[config.mk]
export PLATFORM = ihp-sg13g2
export DESIGN_NAME = rb_ctrl
export DESIGN_NICKNAME = d
export VERILOG_FILES = /design/src/rtl/aps_pkg.sv /design/src/rtl/lat_cnt.sv /design/src/rtl/rb_ctrl.sv
export SDC_FILE = /design/constraint.sdc
export NUM_CORES = 1
export LEC_CHECK = 0
export ABC_AREA = 1
export BUFFER_PORTS_ARGS = -buffer_cell sg13g2_buf_1
export CORE_ASPECT_RATIO = 1.25
export CORE_MARGIN = 20
export CORE_UTILIZATION = 55
export CTS_CLUSTER_DIAMETER = 150
export DETAILED_ROUTE_END_ITERATION = 12
export GPL_TIMING_DRIVEN = 0
export PLACE_DENSITY = 0.78
export SLEW_MARGIN = 20
export SYNTH_ARGS = -nofsm -noshare
export SYNTH_HDL_FRONTEND = slang
export SYNTH_SLANG_ARGS = --single-unit
[constraint.sdc]
create_clock -name clk -period 1.3 [get_ports clk]
set_clock_uncertainty 0.2 [all_clocks]
set_input_delay 0.26 -clock clk [delete_from_list [all_inputs] [get_ports clk]]
set_output_delay 0.26 -clock clk [all_outputs]
set_load 0.03 [all_outputs]
[src/rtl/aps_pkg.sv]
// Shared definitions for the register-bank controller: opcodes, FSM states,
// register-bank input selects and the write-back select helper.
package aps_pkg;

  typedef enum logic [3:0] {
    OP_NOP  = 4'h0,
    OP_LDI  = 4'h1,
    OP_LDA  = 4'h2,
    OP_LDB  = 4'h3,
    OP_MOV  = 4'h4,
    OP_IL5  = 4'h5,
    OP_IL6  = 4'h6,
    OP_HALT = 4'h7,
    OP_ALU0 = 4'h8,
    OP_ALU1 = 4'h9,
    OP_ALU2 = 4'hA,
    OP_ALU3 = 4'hB,
    OP_ALU4 = 4'hC,
    OP_ALU5 = 4'hD,
    OP_ALU6 = 4'hE,
    OP_ALU7 = 4'hF
  } op_e;

  typedef enum logic [3:0] {
    ST_IDLE,
    ST_DECODE,
    ST_CPA_SU,
    ST_CPA_WR,
    ST_CPB_SU,
    ST_CPB_WR,
    ST_ALU_WAIT,
    ST_WB_SU,
    ST_WB_WR,
    ST_HALT,
    ST_ERR
  } state_e;

  localparam logic [2:0] SEL_INA   = 3'b000;
  localparam logic [2:0] SEL_INB   = 3'b001;
  localparam logic [2:0] SEL_CONST = 3'b010;
  localparam logic [2:0] SEL_ALU   = 3'b011;
  localparam logic [2:0] SEL_RB    = 3'b100;

  // ALU operands are always staged in R1 (A) and R2 (B).
  localparam logic [3:0] REG_OPA = 4'd1;
  localparam logic [3:0] REG_OPB = 4'd2;

  function automatic logic [2:0] wb_sel(input logic [3:0] op);
    logic [2:0] sel;
    sel = SEL_ALU;
    case (op)
      OP_LDI:  sel = SEL_CONST;
      OP_LDA:  sel = SEL_INA;
      OP_LDB:  sel = SEL_INB;
      OP_MOV:  sel = SEL_RB;
      default: sel = SEL_ALU;
    endcase
    return sel;
  endfunction

endpackage

[src/rtl/lat_cnt.sv]
// Down-counter that times the ALU wait: load, decrement, and a zero flag.
module lat_cnt #(
  parameter int W = 4
) (
  input  logic         clk,
  input  logic         res,
  input  logic         load,
  input  logic [W-1:0] load_val,
  input  logic         dec,
  output logic         zero
);

  logic [W-1:0] count_reg;

  always_ff @(posedge clk) begin
    if (res) begin
      count_reg <= '0;
    end else if (load) begin
      count_reg <= load_val;
    end else if (dec && (count_reg != '0)) begin
      count_reg <= count_reg - 1'b1;
    end
  end

  assign zero = (count_reg == '0);

endmodule

[src/rtl/rb_ctrl.sv]
// Register-bank controller: accepts one instruction at a time and sequences
// two-cycle (setup, write) register-bank writes, including ALU operand staging.
module rb_ctrl
  import aps_pkg::*;
#(
  parameter int unsigned ALU_LAT = 1
) (
  input  logic        clk,
  input  logic        res,
  input  logic [15:0] instr,
  input  logic        instr_valid,
  output logic        instr_ready,
  output logic [2:0]  InMuxAdd,
  output logic [7:0]  CUconst,
  output logic [3:0]  OutMuxAdd,
  output logic [3:0]  regAdd,
  output logic        writeEn,
  output logic [2:0]  alu_op,
  output logic        busy,
  output logic        done,
  output logic        halted,
  output logic        illegal
);

  state_e      state_reg;
  logic [3:0]  op_reg;
  logic [3:0]  dst_reg;
  logic [7:0]  imm_reg;
  logic [2:0]  in_mux_reg;
  logic [7:0]  cu_reg;
  logic [3:0]  out_mux_reg;
  logic [3:0]  reg_add_reg;
  logic        we_reg;
  logic [2:0]  alu_op_reg;
  logic        done_reg;

  logic [3:0]  src_a;
  logic [3:0]  src_b;
  logic        need_a;
  logic        need_b;
  logic        b_first;
  logic        cnt_zero;

  assign src_a   = imm_reg[7:4];
  assign src_b   = imm_reg[3:0];
  assign need_a  = (src_a != REG_OPA);
  assign need_b  = (src_b != REG_OPB);
  // Copying A first would clobber R1 before B reads it.
  assign b_first = (src_b == REG_OPA) && (src_a != REG_OPA);

  lat_cnt #(.W(4)) u_lat_cnt (
    .clk      (clk),
    .res      (res),
    .load     (state_reg != ST_ALU_WAIT),
    .load_val (4'(ALU_LAT - 1)),
    .dec      (state_reg == ST_ALU_WAIT),
    .zero     (cnt_zero)
  );

  always_ff @(posedge clk) begin
    if (res) begin
      state_reg   <= ST_IDLE;
      op_reg      <= '0;
      dst_reg     <= '0;
      imm_reg     <= '0;
      in_mux_reg  <= '0;
      cu_reg      <= '0;
      out_mux_reg <= '0;
      reg_add_reg <= '0;
      we_reg      <= 1'b0;
      alu_op_reg  <= '0;
      done_reg    <= 1'b0;
    end else begin
      done_reg <= 1'b0;
      case (state_reg)
        ST_IDLE: begin
          if (instr_valid) begin
            op_reg    <= instr[15:12];
            dst_reg   <= instr[11:8];
            imm_reg   <= instr[7:0];
            if (instr[15]) alu_op_reg <= instr[14:12];
            done_reg  <= (instr[15:12] == OP_NOP);
            state_reg <= ST_DECODE;
          end
        end
        ST_DECODE: begin
          if (op_reg[3]) begin
            if (src_a == REG_OPB && src_b == REG_OPA) begin
              state_reg <= ST_ERR;
            end else if (b_first || !need_a) begin
              in_mux_reg  <= SEL_RB;
              out_mux_reg <= src_b;
              reg_add_reg <= REG_OPB;
              state_reg   <= need_b ? ST_CPB_SU : ST_ALU_WAIT;
            end else begin
              in_mux_reg  <= SEL_RB;
              out_mux_reg <= src_a;
              reg_add_reg <= REG_OPA;
              state_reg   <= ST_CPA_SU;
            end
          end else begin
            case (op_reg)
              OP_NOP: state_reg <= ST_IDLE;
              OP_LDI, OP_LDA, OP_LDB, OP_MOV: begin
                in_mux_reg  <= wb_sel(op_reg);
                reg_add_reg <= dst_reg;
                if (op_reg == OP_LDI) cu_reg <= imm_reg;
                if (op_reg == OP_MOV) out_mux_reg <= src_a;
                state_reg   <= ST_WB_SU;
              end
              OP_HALT: state_reg <= ST_HALT;
              default: state_reg <= ST_ERR;
            endcase
          end
        end
        ST_CPA_SU: begin
          we_reg    <= 1'b1;
          state_reg <= ST_CPA_WR;
        end
        ST_CPA_WR: begin
          we_reg <= 1'b0;
          if (!b_first && need_b) begin
            out_mux_reg <= src_b;
            reg_add_reg <= REG_OPB;
            state_reg   <= ST_CPB_SU;
          end else begin
            state_reg <= ST_ALU_WAIT;
          end
        end
        ST_CPB_SU: begin
          we_reg    <= 1'b1;
          state_reg <= ST_CPB_WR;
        end
        ST_CPB_WR: begin
          we_reg <= 1'b0;
          if (b_first) begin
            out_mux_reg <= src_a;
            reg_add_reg <= REG_OPA;
            state_reg   <= ST_CPA_SU;
          end else begin
            state_reg <= ST_ALU_WAIT;
          end
        end
        ST_ALU_WAIT: begin
          if (cnt_zero) begin
            in_mux_reg  <= SEL_ALU;
            reg_add_reg <= dst_reg;
            state_reg   <= ST_WB_SU;
          end
        end
        ST_WB_SU: begin
          we_reg    <= 1'b1;
          done_reg  <= 1'b1;
          state_reg <= ST_WB_WR;
        end
        ST_WB_WR: begin
          we_reg    <= 1'b0;
          state_reg <= ST_IDLE;
        end
        ST_HALT: state_reg <= ST_HALT;
        ST_ERR:  state_reg <= ST_ERR;
        default: state_reg <= ST_ERR;
      endcase
    end
  end

  assign instr_ready = (state_reg == ST_IDLE);
  assign busy        = !((state_reg == ST_IDLE) || (state_reg == ST_HALT) || (state_reg == ST_ERR));
  assign halted      = (state_reg == ST_HALT);
  assign illegal     = (state_reg == ST_ERR);
  assign InMuxAdd    = in_mux_reg;
  assign CUconst     = cu_reg;
  assign OutMuxAdd   = out_mux_reg;
  assign regAdd      = reg_add_reg;
  assign writeEn     = we_reg;
  assign alu_op      = alu_op_reg;
  assign done        = done_reg;

endmodule

==> results of run 1 <==
-- cell usage in the layout (no fill, tap or decap), drive strengths merged --
cell type    synthesis  final
dlygate4sd3          0      7
a22oi                1      1
a221oi               3      3
nand3b               1      1
nand2b               3      3
a21oi               39     39
inv                 53     53
nand4                1      1
and2                 2      2
a21o                 2      2
nor3                12     12
tiehi                1     48
nand2               79     79
buf                 10    128
dfrbpq              48     48
o21ai               28     28
nor2                55     55
xnor2                1      1
nor4                 2      2
or2                  1      1
nand3               15     15
nor2b                5      5
-- cells in the mapped netlist --
| cell type | number |
|---|---|
| o21ai_1 | 28 |
| or2_1 | 1 |
| a221oi_1 | 3 |
| buf_2 | 1 |
| nor2_2 | 16 |
| nor3_2 | 3 |
| buf_4 | 5 |
| nor4_1 | 2 |
| buf_1 | 3 |
| nand2b_1 | 3 |
| dfrbpq_1 | 48 |
| nor2_1 | 39 |
| a22oi_1 | 1 |
| nand2_1 | 62 |
| nand3b_1 | 1 |
| buf_8 | 1 |
| nor2b_1 | 5 |
| tiehi | 1 |
| a21oi_2 | 1 |
| nand4_1 | 1 |
| a21o_1 | 2 |
| nor3_1 | 9 |
| inv_4 | 2 |
| a21oi_1 | 38 |
| inv_2 | 8 |
| inv_1 | 43 |
| and2_1 | 2 |
| nand2_2 | 17 |
| xnor2_1 | 1 |
| nand3_1 | 15 |
-- metal layers --
layer / GRT usage (%) / vias up
Metal4: 0.537 / 2
Metal2: 23.1 / 1278
Metal3: 10.1 / 139
Metal1: - / 1497
Metal5: 0 / -
-- worst min-delay path, stage by stage --
cell	delay, ps
buf_1	50
o21ai_1	90
a21oi_1	30
-- logic make-up after synthesis --
| group | after synthesis | share of synthesized area, % |
|---|---|---|
| AOI/OAI and AO/OA | 73 | 13.8 |
| xor gates and xnor gates | 1 | 0.290 |
| and+or+nand+nor | 176 | 30.0 |
| buffers and inverters | 63 | 8.80 |
| other | 1 | 0.145 |
| DFF | 48 | 46.9 |
-- per-stage QoR --
step	setup TNS, ps	power, mW
after floorplan	0	4.23
after global placement	-220	4.67
after global routing	-3400	6.51
after CTS	-709	5.63
after detailed placement	-5820	4.75
final	-1280	6.18
-- power breakdown --
group | internal [mW] | switching, mW
clock | 0.255 | 0.315
combinational | 1.21 | 1.59
sequential | 2.59 | 0.225
total | 4.05 | 2.13
-- worst paths after layout --
kind,slack (ps),end,cells after the start,start
max,-110,InMuxAdd[0],12,state_reg[0]
min,30,imm_reg[5],3,instr[5]
max reg2reg,-110,InMuxAdd[0],12,state_reg[0]
min reg2reg,80,CUconst[2],2,CUconst[2]
-- final cells by class --
class	instances	area [um^2]
plain buffers	9	183
clock buffers	9	131
fillers	390	1790
inverters	53	345
multi-input cells	250	2340
flip-flops and latches	48	2360
tie cells	48	348
repair buffers	117	1170
-- timing repair --
item | 4_1_cts | 5_1_grt
endpoints found under the setup margin | 42 | 39
resized for setup | 44 | 44
hold endpoints to repair | 8 | 0
hold buffers | 7 | 0
pin swaps | 14 | 24
setup buffers | 26 | 34
==> impl_metrics.csv, run 1 <==
group,metric,value,unit
status,outcome,"finished with violations",
yosys,synthTopCellsByArea,"dfrbpq_1 47%, nand2_1 9.0%, a21oi_1 6.9%",
global_routing,antenna_found_initial,0,
timing,relSlewSlack,91.3,%
route,ant_nets,0,
clocking,cts_tree,"done",
route,wl_metal2,6.36,mm
timing,tightest_slew,219,ps
floorplan,initial_core_util,57.8,%
floorplan,ioPinCount,47,
timing,slew_viol_final,0,
final_layout,layout.nets,555,
global_routing,grt_pass1_vias,2577,
floorplan,core_area,8670,um^2
pwr,pwr_density_cell,898,nW/um^2
route,top_layer,"Metal5",
worst_setup_path,critPathMaxStageDelay,210,ps
worst_setup_path,cp-end-kind,"flip-flop",
timing,rsz0062_at_grt,"true",
pwr,vdd_drop_max,8720,uV
global_routing,grt_max_degree,9,
worst_setup_path,worst-path-buf-inv,5,
clocking,clk_path_buf_depth,2,
final_layout,final_cell_count_no_fill,534,
route,drc,0,
global_routing,grt_pass1_wl,16.4,mm
route,vias_per_cell,5.46,
yosys,synth_seq_cells,48,
worst_setup_path,path_cells,"inv_2 > nor2_2 > buf_2 > buf_2 > nand3_1 > buf_1 > nor2_2 > nor2_2 > nand2_2 > inv_4 > o21ai_1 > nor2b_2",
worst_setup_path,path_common_cell,"nor2_2",
floorplan,rows,27,
place,dpl_cell_area,5750,um^2
final_layout,antenna_cells,0,
final_layout,final_core_util,79.4,%
place,gp_congestion,0.505,
final_layout,drive_gt1_share,23.0,%
flow_run,maxCapViolations,0,
route,metal4_wirelength,1.18,mm
timing,drv_fanout,0,
worst_setup_path,worstPathRequired,1220,ps
clocking,clock_latency,230,ps
timing,min_period,1410,ps
floorplan,tap_cells,0,
worst_setup_path,crit_slowest_cell,"dfrbpq_2",
final_layout,syn2layout_area_growth,37.4,%
global_routing,grt_overflow,0,
timing,setup_violations,25,
timing,max_clock_freq,0.708,GHz
timing,timing.hold.ws,31.9,ps
route,wl_per_cell,21.6,um
clocking,htreeDepth,3,
yosys,ys_warn_count,1,
place,port_buffers,46,
timing,setup_ws,-113,ps
route,drtIter0Drc,166,
pwr,p_leak,157,nW
yosys,syn_inst,362,
timing,hold_viol_final,0,
worst_setup_path,worstPathArrival,1330,ps
route,dr_wl_metal3,3.97,mm
clocking,root_buffer,"buf_4",
yosys,syn_area_per_cell,13.8,um^2
clocking,cts_sinks,48,
place,place_worst_setup_slack,-337,ps
floorplan,dieArea,18400,um^2
clocking,numCtsBuffers,9,
route,vias,2916,
final_layout,fin_area,6880,um^2
place,dp_hpwl,7.77,mm
route,dr.pass1.iters,4,
yosys,synth_top_area_cell,"dfrbpq_1",
place,place_inst,464,
floorplan,die_w,125,um
clocking,clkTransAtPathRegs,50,ps
yosys,synth_cell_types,30,
timing,fin_crit_sh,109,%
yosys,netlist_area,5010,um^2
worst_setup_path,worstSetupPathType,"flip-flop to flip-flop",
global_routing,grt_usage,8.00,%
route,wl,11.5,mm
worst_setup_path,crit_fanout,4,
worst_hold_path,hold_class,"primary input to flip-flop",
floorplan,die-height,147,um
yosys,ys_seq_area_share,46.9,%
worst_setup_path,startpoint_type,"flip-flop",
worst_setup_path,crit_family,"simple AND/OR/NAND/NOR gates",
yosys,synth_top_area_share,46.9,%
status,violations,"setup timing",
(Power assumes the default switching activity.)
==> run 2: changes to the inputs <==
- PLACE_DENSITY: 0.78 -> 0.9
==> impl_metrics.csv, run 2 (synthesis gave the netlist of run 1 again) <==
group,metric,value,unit
clocking,cts_sinks,48,
pwr,pwr-share-clk,9.2,%
final_layout,final_common_cell,"buf_1",
floorplan,tap_cells,0,
final_layout,layout.nets,554,
global_routing,grt_max_degree,9,
worst_setup_path,setup.worst_path.end,"OutMuxAdd[0]",
status,violations,"setup timing",
timing,timing.hold.ws,36.5,ps
route,wl_per_cell,26.5,um
timing,fin_crit_sh,114,%
floorplan,core_area,8670,um^2
timing,setup_ws,-186,ps
place,dp_hpwl,7.51,mm
flow_run,maxCapViolations,0,
route,dr.pass1.iters,4,
final_layout,fin_area,6860,um^2
worst_setup_path,cp-startpoint,"imm_reg[0]",
worst_setup_path,rrSetupSlack,-190,ps
floorplan,die_w,125,um
global_routing,antenna_found_initial,0,
worst_setup_path,cp-end-kind,"flip-flop",
route,metal4_wirelength,2.38,mm
route,wl_metal2,6.58,mm
clocking,cts_tree,"done",
clocking,root_buffer,"buf_4",
timing,relSlewSlack,91.9,%
pwr,seqPwrFrac,44.4,%
floorplan,initial_core_util,57.8,%
worst_setup_path,worstPathRequired,1220,ps
worst_setup_path,worstPathArrival,1400,ps
pwr,swShare,36.4,%
final_layout,mostFrequentLayoutCells,"94 x buf_1, 50 x nand2_1, 48 x tiehi, 40 x dfrbpq_1, 38 x inv_1",
pwr,p_switching,2.32,mW
timing,rsz0062_at_grt,"true",
worst_setup_path,r2r_end,"OutMuxAdd[0]",
final_layout,num-fill-cells,328,
clocking,numCtsBuffers,9,
route,ant_nets,0,
place,gp_congestion,0.510,
final_layout,drive_gt1_share,22.7,%
final_layout,final_cell_count_no_fill,533,
clocking,htreeDepth,3,
clocking,clock_latency,240,ps
clocking,clk_path_buf_depth,2,
worst_setup_path,r2r_start,"imm_reg[0]",
worst_setup_path,rr_worst_depth,10,
worst_setup_path,startpoint_type,"flip-flop",
final_layout,antenna_cells,0,
floorplan,die-height,147,um
place,dpl_cell_area,5750,um^2
pwr,p_leak,169,nW
route,dr_wl_metal3,5.10,mm
final_layout,final_core_util,79.1,%
status,outcome,"finished with violations",
timing,drv_fanout,0,
route,vias,3296,
route,wl,14.1,mm
pwr,combPwrFrac,46.4,%
global_routing,grt_overflow,0,
global_routing,grt_pass1_wl,16.4,mm
clocking,clkTransAtPathRegs,50,ps
place,place_worst_setup_slack,-317,ps
pwr,vdd_drop_max,18000,uV
timing,min_period,1490,ps
worst_setup_path,worstSetupPathType,"flip-flop to flip-flop",
pwr,power,6.37,mW
timing,slew_viol_final,0,
final_layout,seq_area,2370,um^2
route,vias_per_cell,6.18,
timing,tns,-2220,ps
place,port_buffers,46,
place,place_inst,464,
route,drc,0,
route,top_layer,"Metal5",
pwr,pwr_density_cell,928,nW/um^2
global_routing,grt_pass1_vias,2704,
worst_hold_path,hold_class,"primary input to flip-flop",
route,drtIter0Drc,409,
final_layout,multiInputGateArea,2320,um^2
floorplan,dieArea,18400,um^2
timing,hold_viol_final,0,
floorplan,rows,27,
final_layout,syn2layout_area_growth,36.9,%
global_routing,grt_usage,7.98,%
timing,setup_violations,30,
floorplan,ioPinCount,47,
pwr,internal_power,4.05,mW
worst_setup_path,crit_fanout,4,
timing,max_clock_freq,0.673,GHz
timing,tightest_slew,204,ps
==> run 2: cell count changes in the layout (fill, tap and decap cells not counted), moves of 2 or more <==
| cell | change |
|---|---|
| a21oi_1 | +5 |
| a21oi_2 | -5 |
| buf_4 | -4 |
| buf_8 | +4 |
| inv_1 | -2 |
| inv_2 | +2 |
| nand2_1 | -2 |
| nand2_2 | +2 |
==> run 2: final cells by class <==
type,count,area share [%]
flip-flops and latches,48,34.5
multi-input cells,250,33.9
repair buffers,116,17.1
inverters,53,5.08
tie cells,48,5.08
plain buffers,9,2.49
clock buffers,9,1.90
==> run 2: how the worst min path moves through the flow <==
stage                     slack, ps  depth (start not counted)                endpoint                   start
after floorplan                  70                          2  u_lat_cnt.count_reg[3]  u_lat_cnt.count_reg[3]
after CTS                        10                          3            state_reg[0]             instr_valid
final                            40                          3              imm_reg[4]                instr[4]
after detailed placement         80                          2              CUconst[2]              CUconst[2]
after global routing             30                          3              imm_reg[2]                instr[2]
after global placement           80                          2              CUconst[1]              CUconst[1]
==> run 2: worst max-delay path, stage by stage (launching register included) <==
cell	delay, ps
dfrbpq_1	250
inv_1	120
nor2_1	80
nand2_1	90
nand2_2	80
nand3_1	160
buf_4	130
nand3_1	50
nand2_1	70
nor2_1	90
nor2_2	50
==> run 2: what timing repair did <==
action,CTS,global route
setup buffers,21,33
endpoints found under the hold margin,8,0
endpoints found under the setup margin,41,40
hold buffers,7,0
pin swaps,20,27
gates resized for setup,46,42
==> run 2: layer usage <==
layer | GRT usage [%] | up-vias
Metal1 | - | 1489
Metal2 | 22.3 | 1463
Metal3 | 10.7 | 322
Metal4 | 0.460 | 22
Metal5 | 0 | -
==> run 2: power by group through the flow <==
stage / clock network (mW) / logic, mW / registers, mW
floorplan: 0 / 1.27 / 2.96
global placement: 0 / 1.84 / 2.79
detailed placement: 0 / 1.93 / 2.80
CTS: 0.581 / 2.19 / 2.80
global route: 0.642 / 3.12 / 2.86
finish: 0.586 / 2.95 / 2.83
==> run 3: changes to the inputs <==
- CORE_UTILIZATION: 55 -> 40
- PLACE_DENSITY: 0.9 -> 0.71
- SLEW_MARGIN: 20 -> unset
==> impl_metrics.csv, run 3 (synthesis gave the netlist of run 1 again) <==
group,metric,value,unit
place,place_inst,464,
worst_hold_path,min_path_cells,3,
place,dp_hpwl,7.83,mm
floorplan,rows,32,
floorplan,dieArea,23100,um^2
worst_hold_path,hold_start,"instr[4]",
floorplan,die_w,140,um
global_routing,grt_pass1_wl,16.8,mm
worst_setup_path,cp-startpoint,"state_reg[3]",
timing,hold_viol_final,0,
route,wl,11.4,mm
worst_setup_path,rr_worst_depth,10,
global_routing,grt_usage,6.52,%
global_routing,grt_max_degree,9,
place,port_buffers,46,
final_layout,final_common_cell,"buf_1",
final_layout,seq_area,2360,um^2
timing,fin_crit_sh,112,%
final_layout,syn2layout_area_growth,42.2,%
timing,relSlewSlack,92.2,%
pwr,vdd_drop_max,9580,uV
floorplan,ioPinCount,47,
clocking,root_buffer,"buf_4",
flow_run,maxCapViolations,0,
clocking,cts_sinks,48,
final_layout,antenna_cells,0,
clocking,clkTransAtPathRegs,50,ps
clocking,clk_path_buf_depth,2,
status,outcome,"finished with violations",
timing,max_clock_freq,0.685,GHz
clocking,htreeDepth,3,
timing,tightest_slew,196,ps
timing,rsz0062_at_grt,"true",
timing,slew_viol_final,0,
route,ant_nets,0,
worst_setup_path,startpoint_type,"flip-flop",
route,vias_per_cell,5.34,
floorplan,core_area,12100,um^2
clocking,numCtsBuffers,9,
route,dr.pass1.iters,4,
floorplan,tap_cells,0,
route,drtIter0Drc,233,
floorplan,die-height,165,um
global_routing,grt_overflow,0,
pwr,pwr_density_cell,895,nW/um^2
status,violations,"setup timing",
route,vias,2911,
clocking,clock_latency,230,ps
final_layout,final_cell_count_no_fill,545,
worst_hold_path,hold_class,"primary input to flip-flop",
timing,min_period,1460,ps
place,gp_congestion,0.490,
worst_setup_path,cp-end-kind,"flip-flop",
timing,setup_ws,-160,ps
route,wl_per_cell,20.9,um
worst_setup_path,worstPathArrival,1370,ps
worst_setup_path,r2r_end,"OutMuxAdd[1]",
worst_hold_path,hold_end,"imm_reg[4]",
worst_setup_path,worstSetupPathType,"flip-flop to flip-flop",
clocking,cts_tree,"done",
final_layout,multiInputGateArea,2400,um^2
worst_setup_path,rrSetupSlack,-160,ps
timing,drv_fanout,0,
final_layout,layout.nets,566,
place,dpl_cell_area,5750,um^2
pwr,p_leak,358,nW
floorplan,initial_core_util,41.5,%
worst_setup_path,crit_fanout,8,
final_layout,fin_area,7130,um^2
route,drc,0,
worst_setup_path,worstPathRequired,1210,ps
final_layout,drive_gt1_share,26.4,%
timing,setup_violations,32,
global_routing,grt_pass1_vias,2738,
global_routing,antenna_found_initial,0,
final_layout,num-fill-cells,649,
worst_setup_path,r2r_start,"state_reg[3]",
final_layout,mostFrequentLayoutCells,"100 x buf_1, 48 x tiehi, 46 x nand2_1, 41 x dfrbpq_1, 36 x inv_1",
## run 3: how the worst max path moves through the flow
stage,endpoint,depth (start not counted),slack (ps)
global placement,regAdd[1],10,-50
global route,regAdd[2],11,-210
floorplan,OutMuxAdd[0],10,120
finish,OutMuxAdd[1],10,-160
CTS,OutMuxAdd[3],10,-40
detailed placement,CUconst[1],10,-330
## run 3: through the flow
stage               utilization [%]  hold slack, ps  TNS (ps)  setup slack (ps)  power [mW]
global placement               47.1            75.4      -363             -50.4        4.67
CTS                            53.8            18.8      -199             -41.5        5.64
detailed placement             47.6            77.5     -5310              -328        4.74
finish                         59.0            26.6     -2260              -160        6.38
floorplan                         -            73.1         0               117        4.23
global route                   59.0            23.0     -4530              -209        6.73
## run 3: timing repair
item,CTS,global route
endpoints found under the hold margin,8,0
setup buffers,38,30
setup endpoints to repair,42,38
resized for setup,55,61
hold buffers,7,0
pin swaps,25,34
## run 3: cell type report
class,count,area share (%)
sequential,48,33.2
inverter,53,4.89
timing repair buffer,128,18.8
multi-input combinational,250,33.7
buffer,9,2.70
tie,48,4.89
clock buffer,9,1.83
## run 3: report_power, final
part           switching, mW  internal, mW  total (mW)
clock network          0.308         0.255       0.563
logic                   1.66          1.37        3.02
registers              0.209          2.59        2.80
total                   2.17          4.21        6.38
## run 3: layer usage
layer / track usage, % / wire length (um) / share of wire [%]
Metal2: 17.9 / 6150 / 54
Metal3: 9.28 / 4300 / 38
Metal4: 0.145 / 917 / 8.1
Metal5: 0 / 1 / 0.0088
## run 3: worst max-delay path, stage by stage (launching register included)
cell,delay (ps)
dfrbpq_2,220
nor2_2,110
buf_2,110
buf_2,80
nand3_1,140
o21ai_1,150
nor2_2,70
nand2_2,110
nand2_2,80
nand2_2,40
nor2_2,30
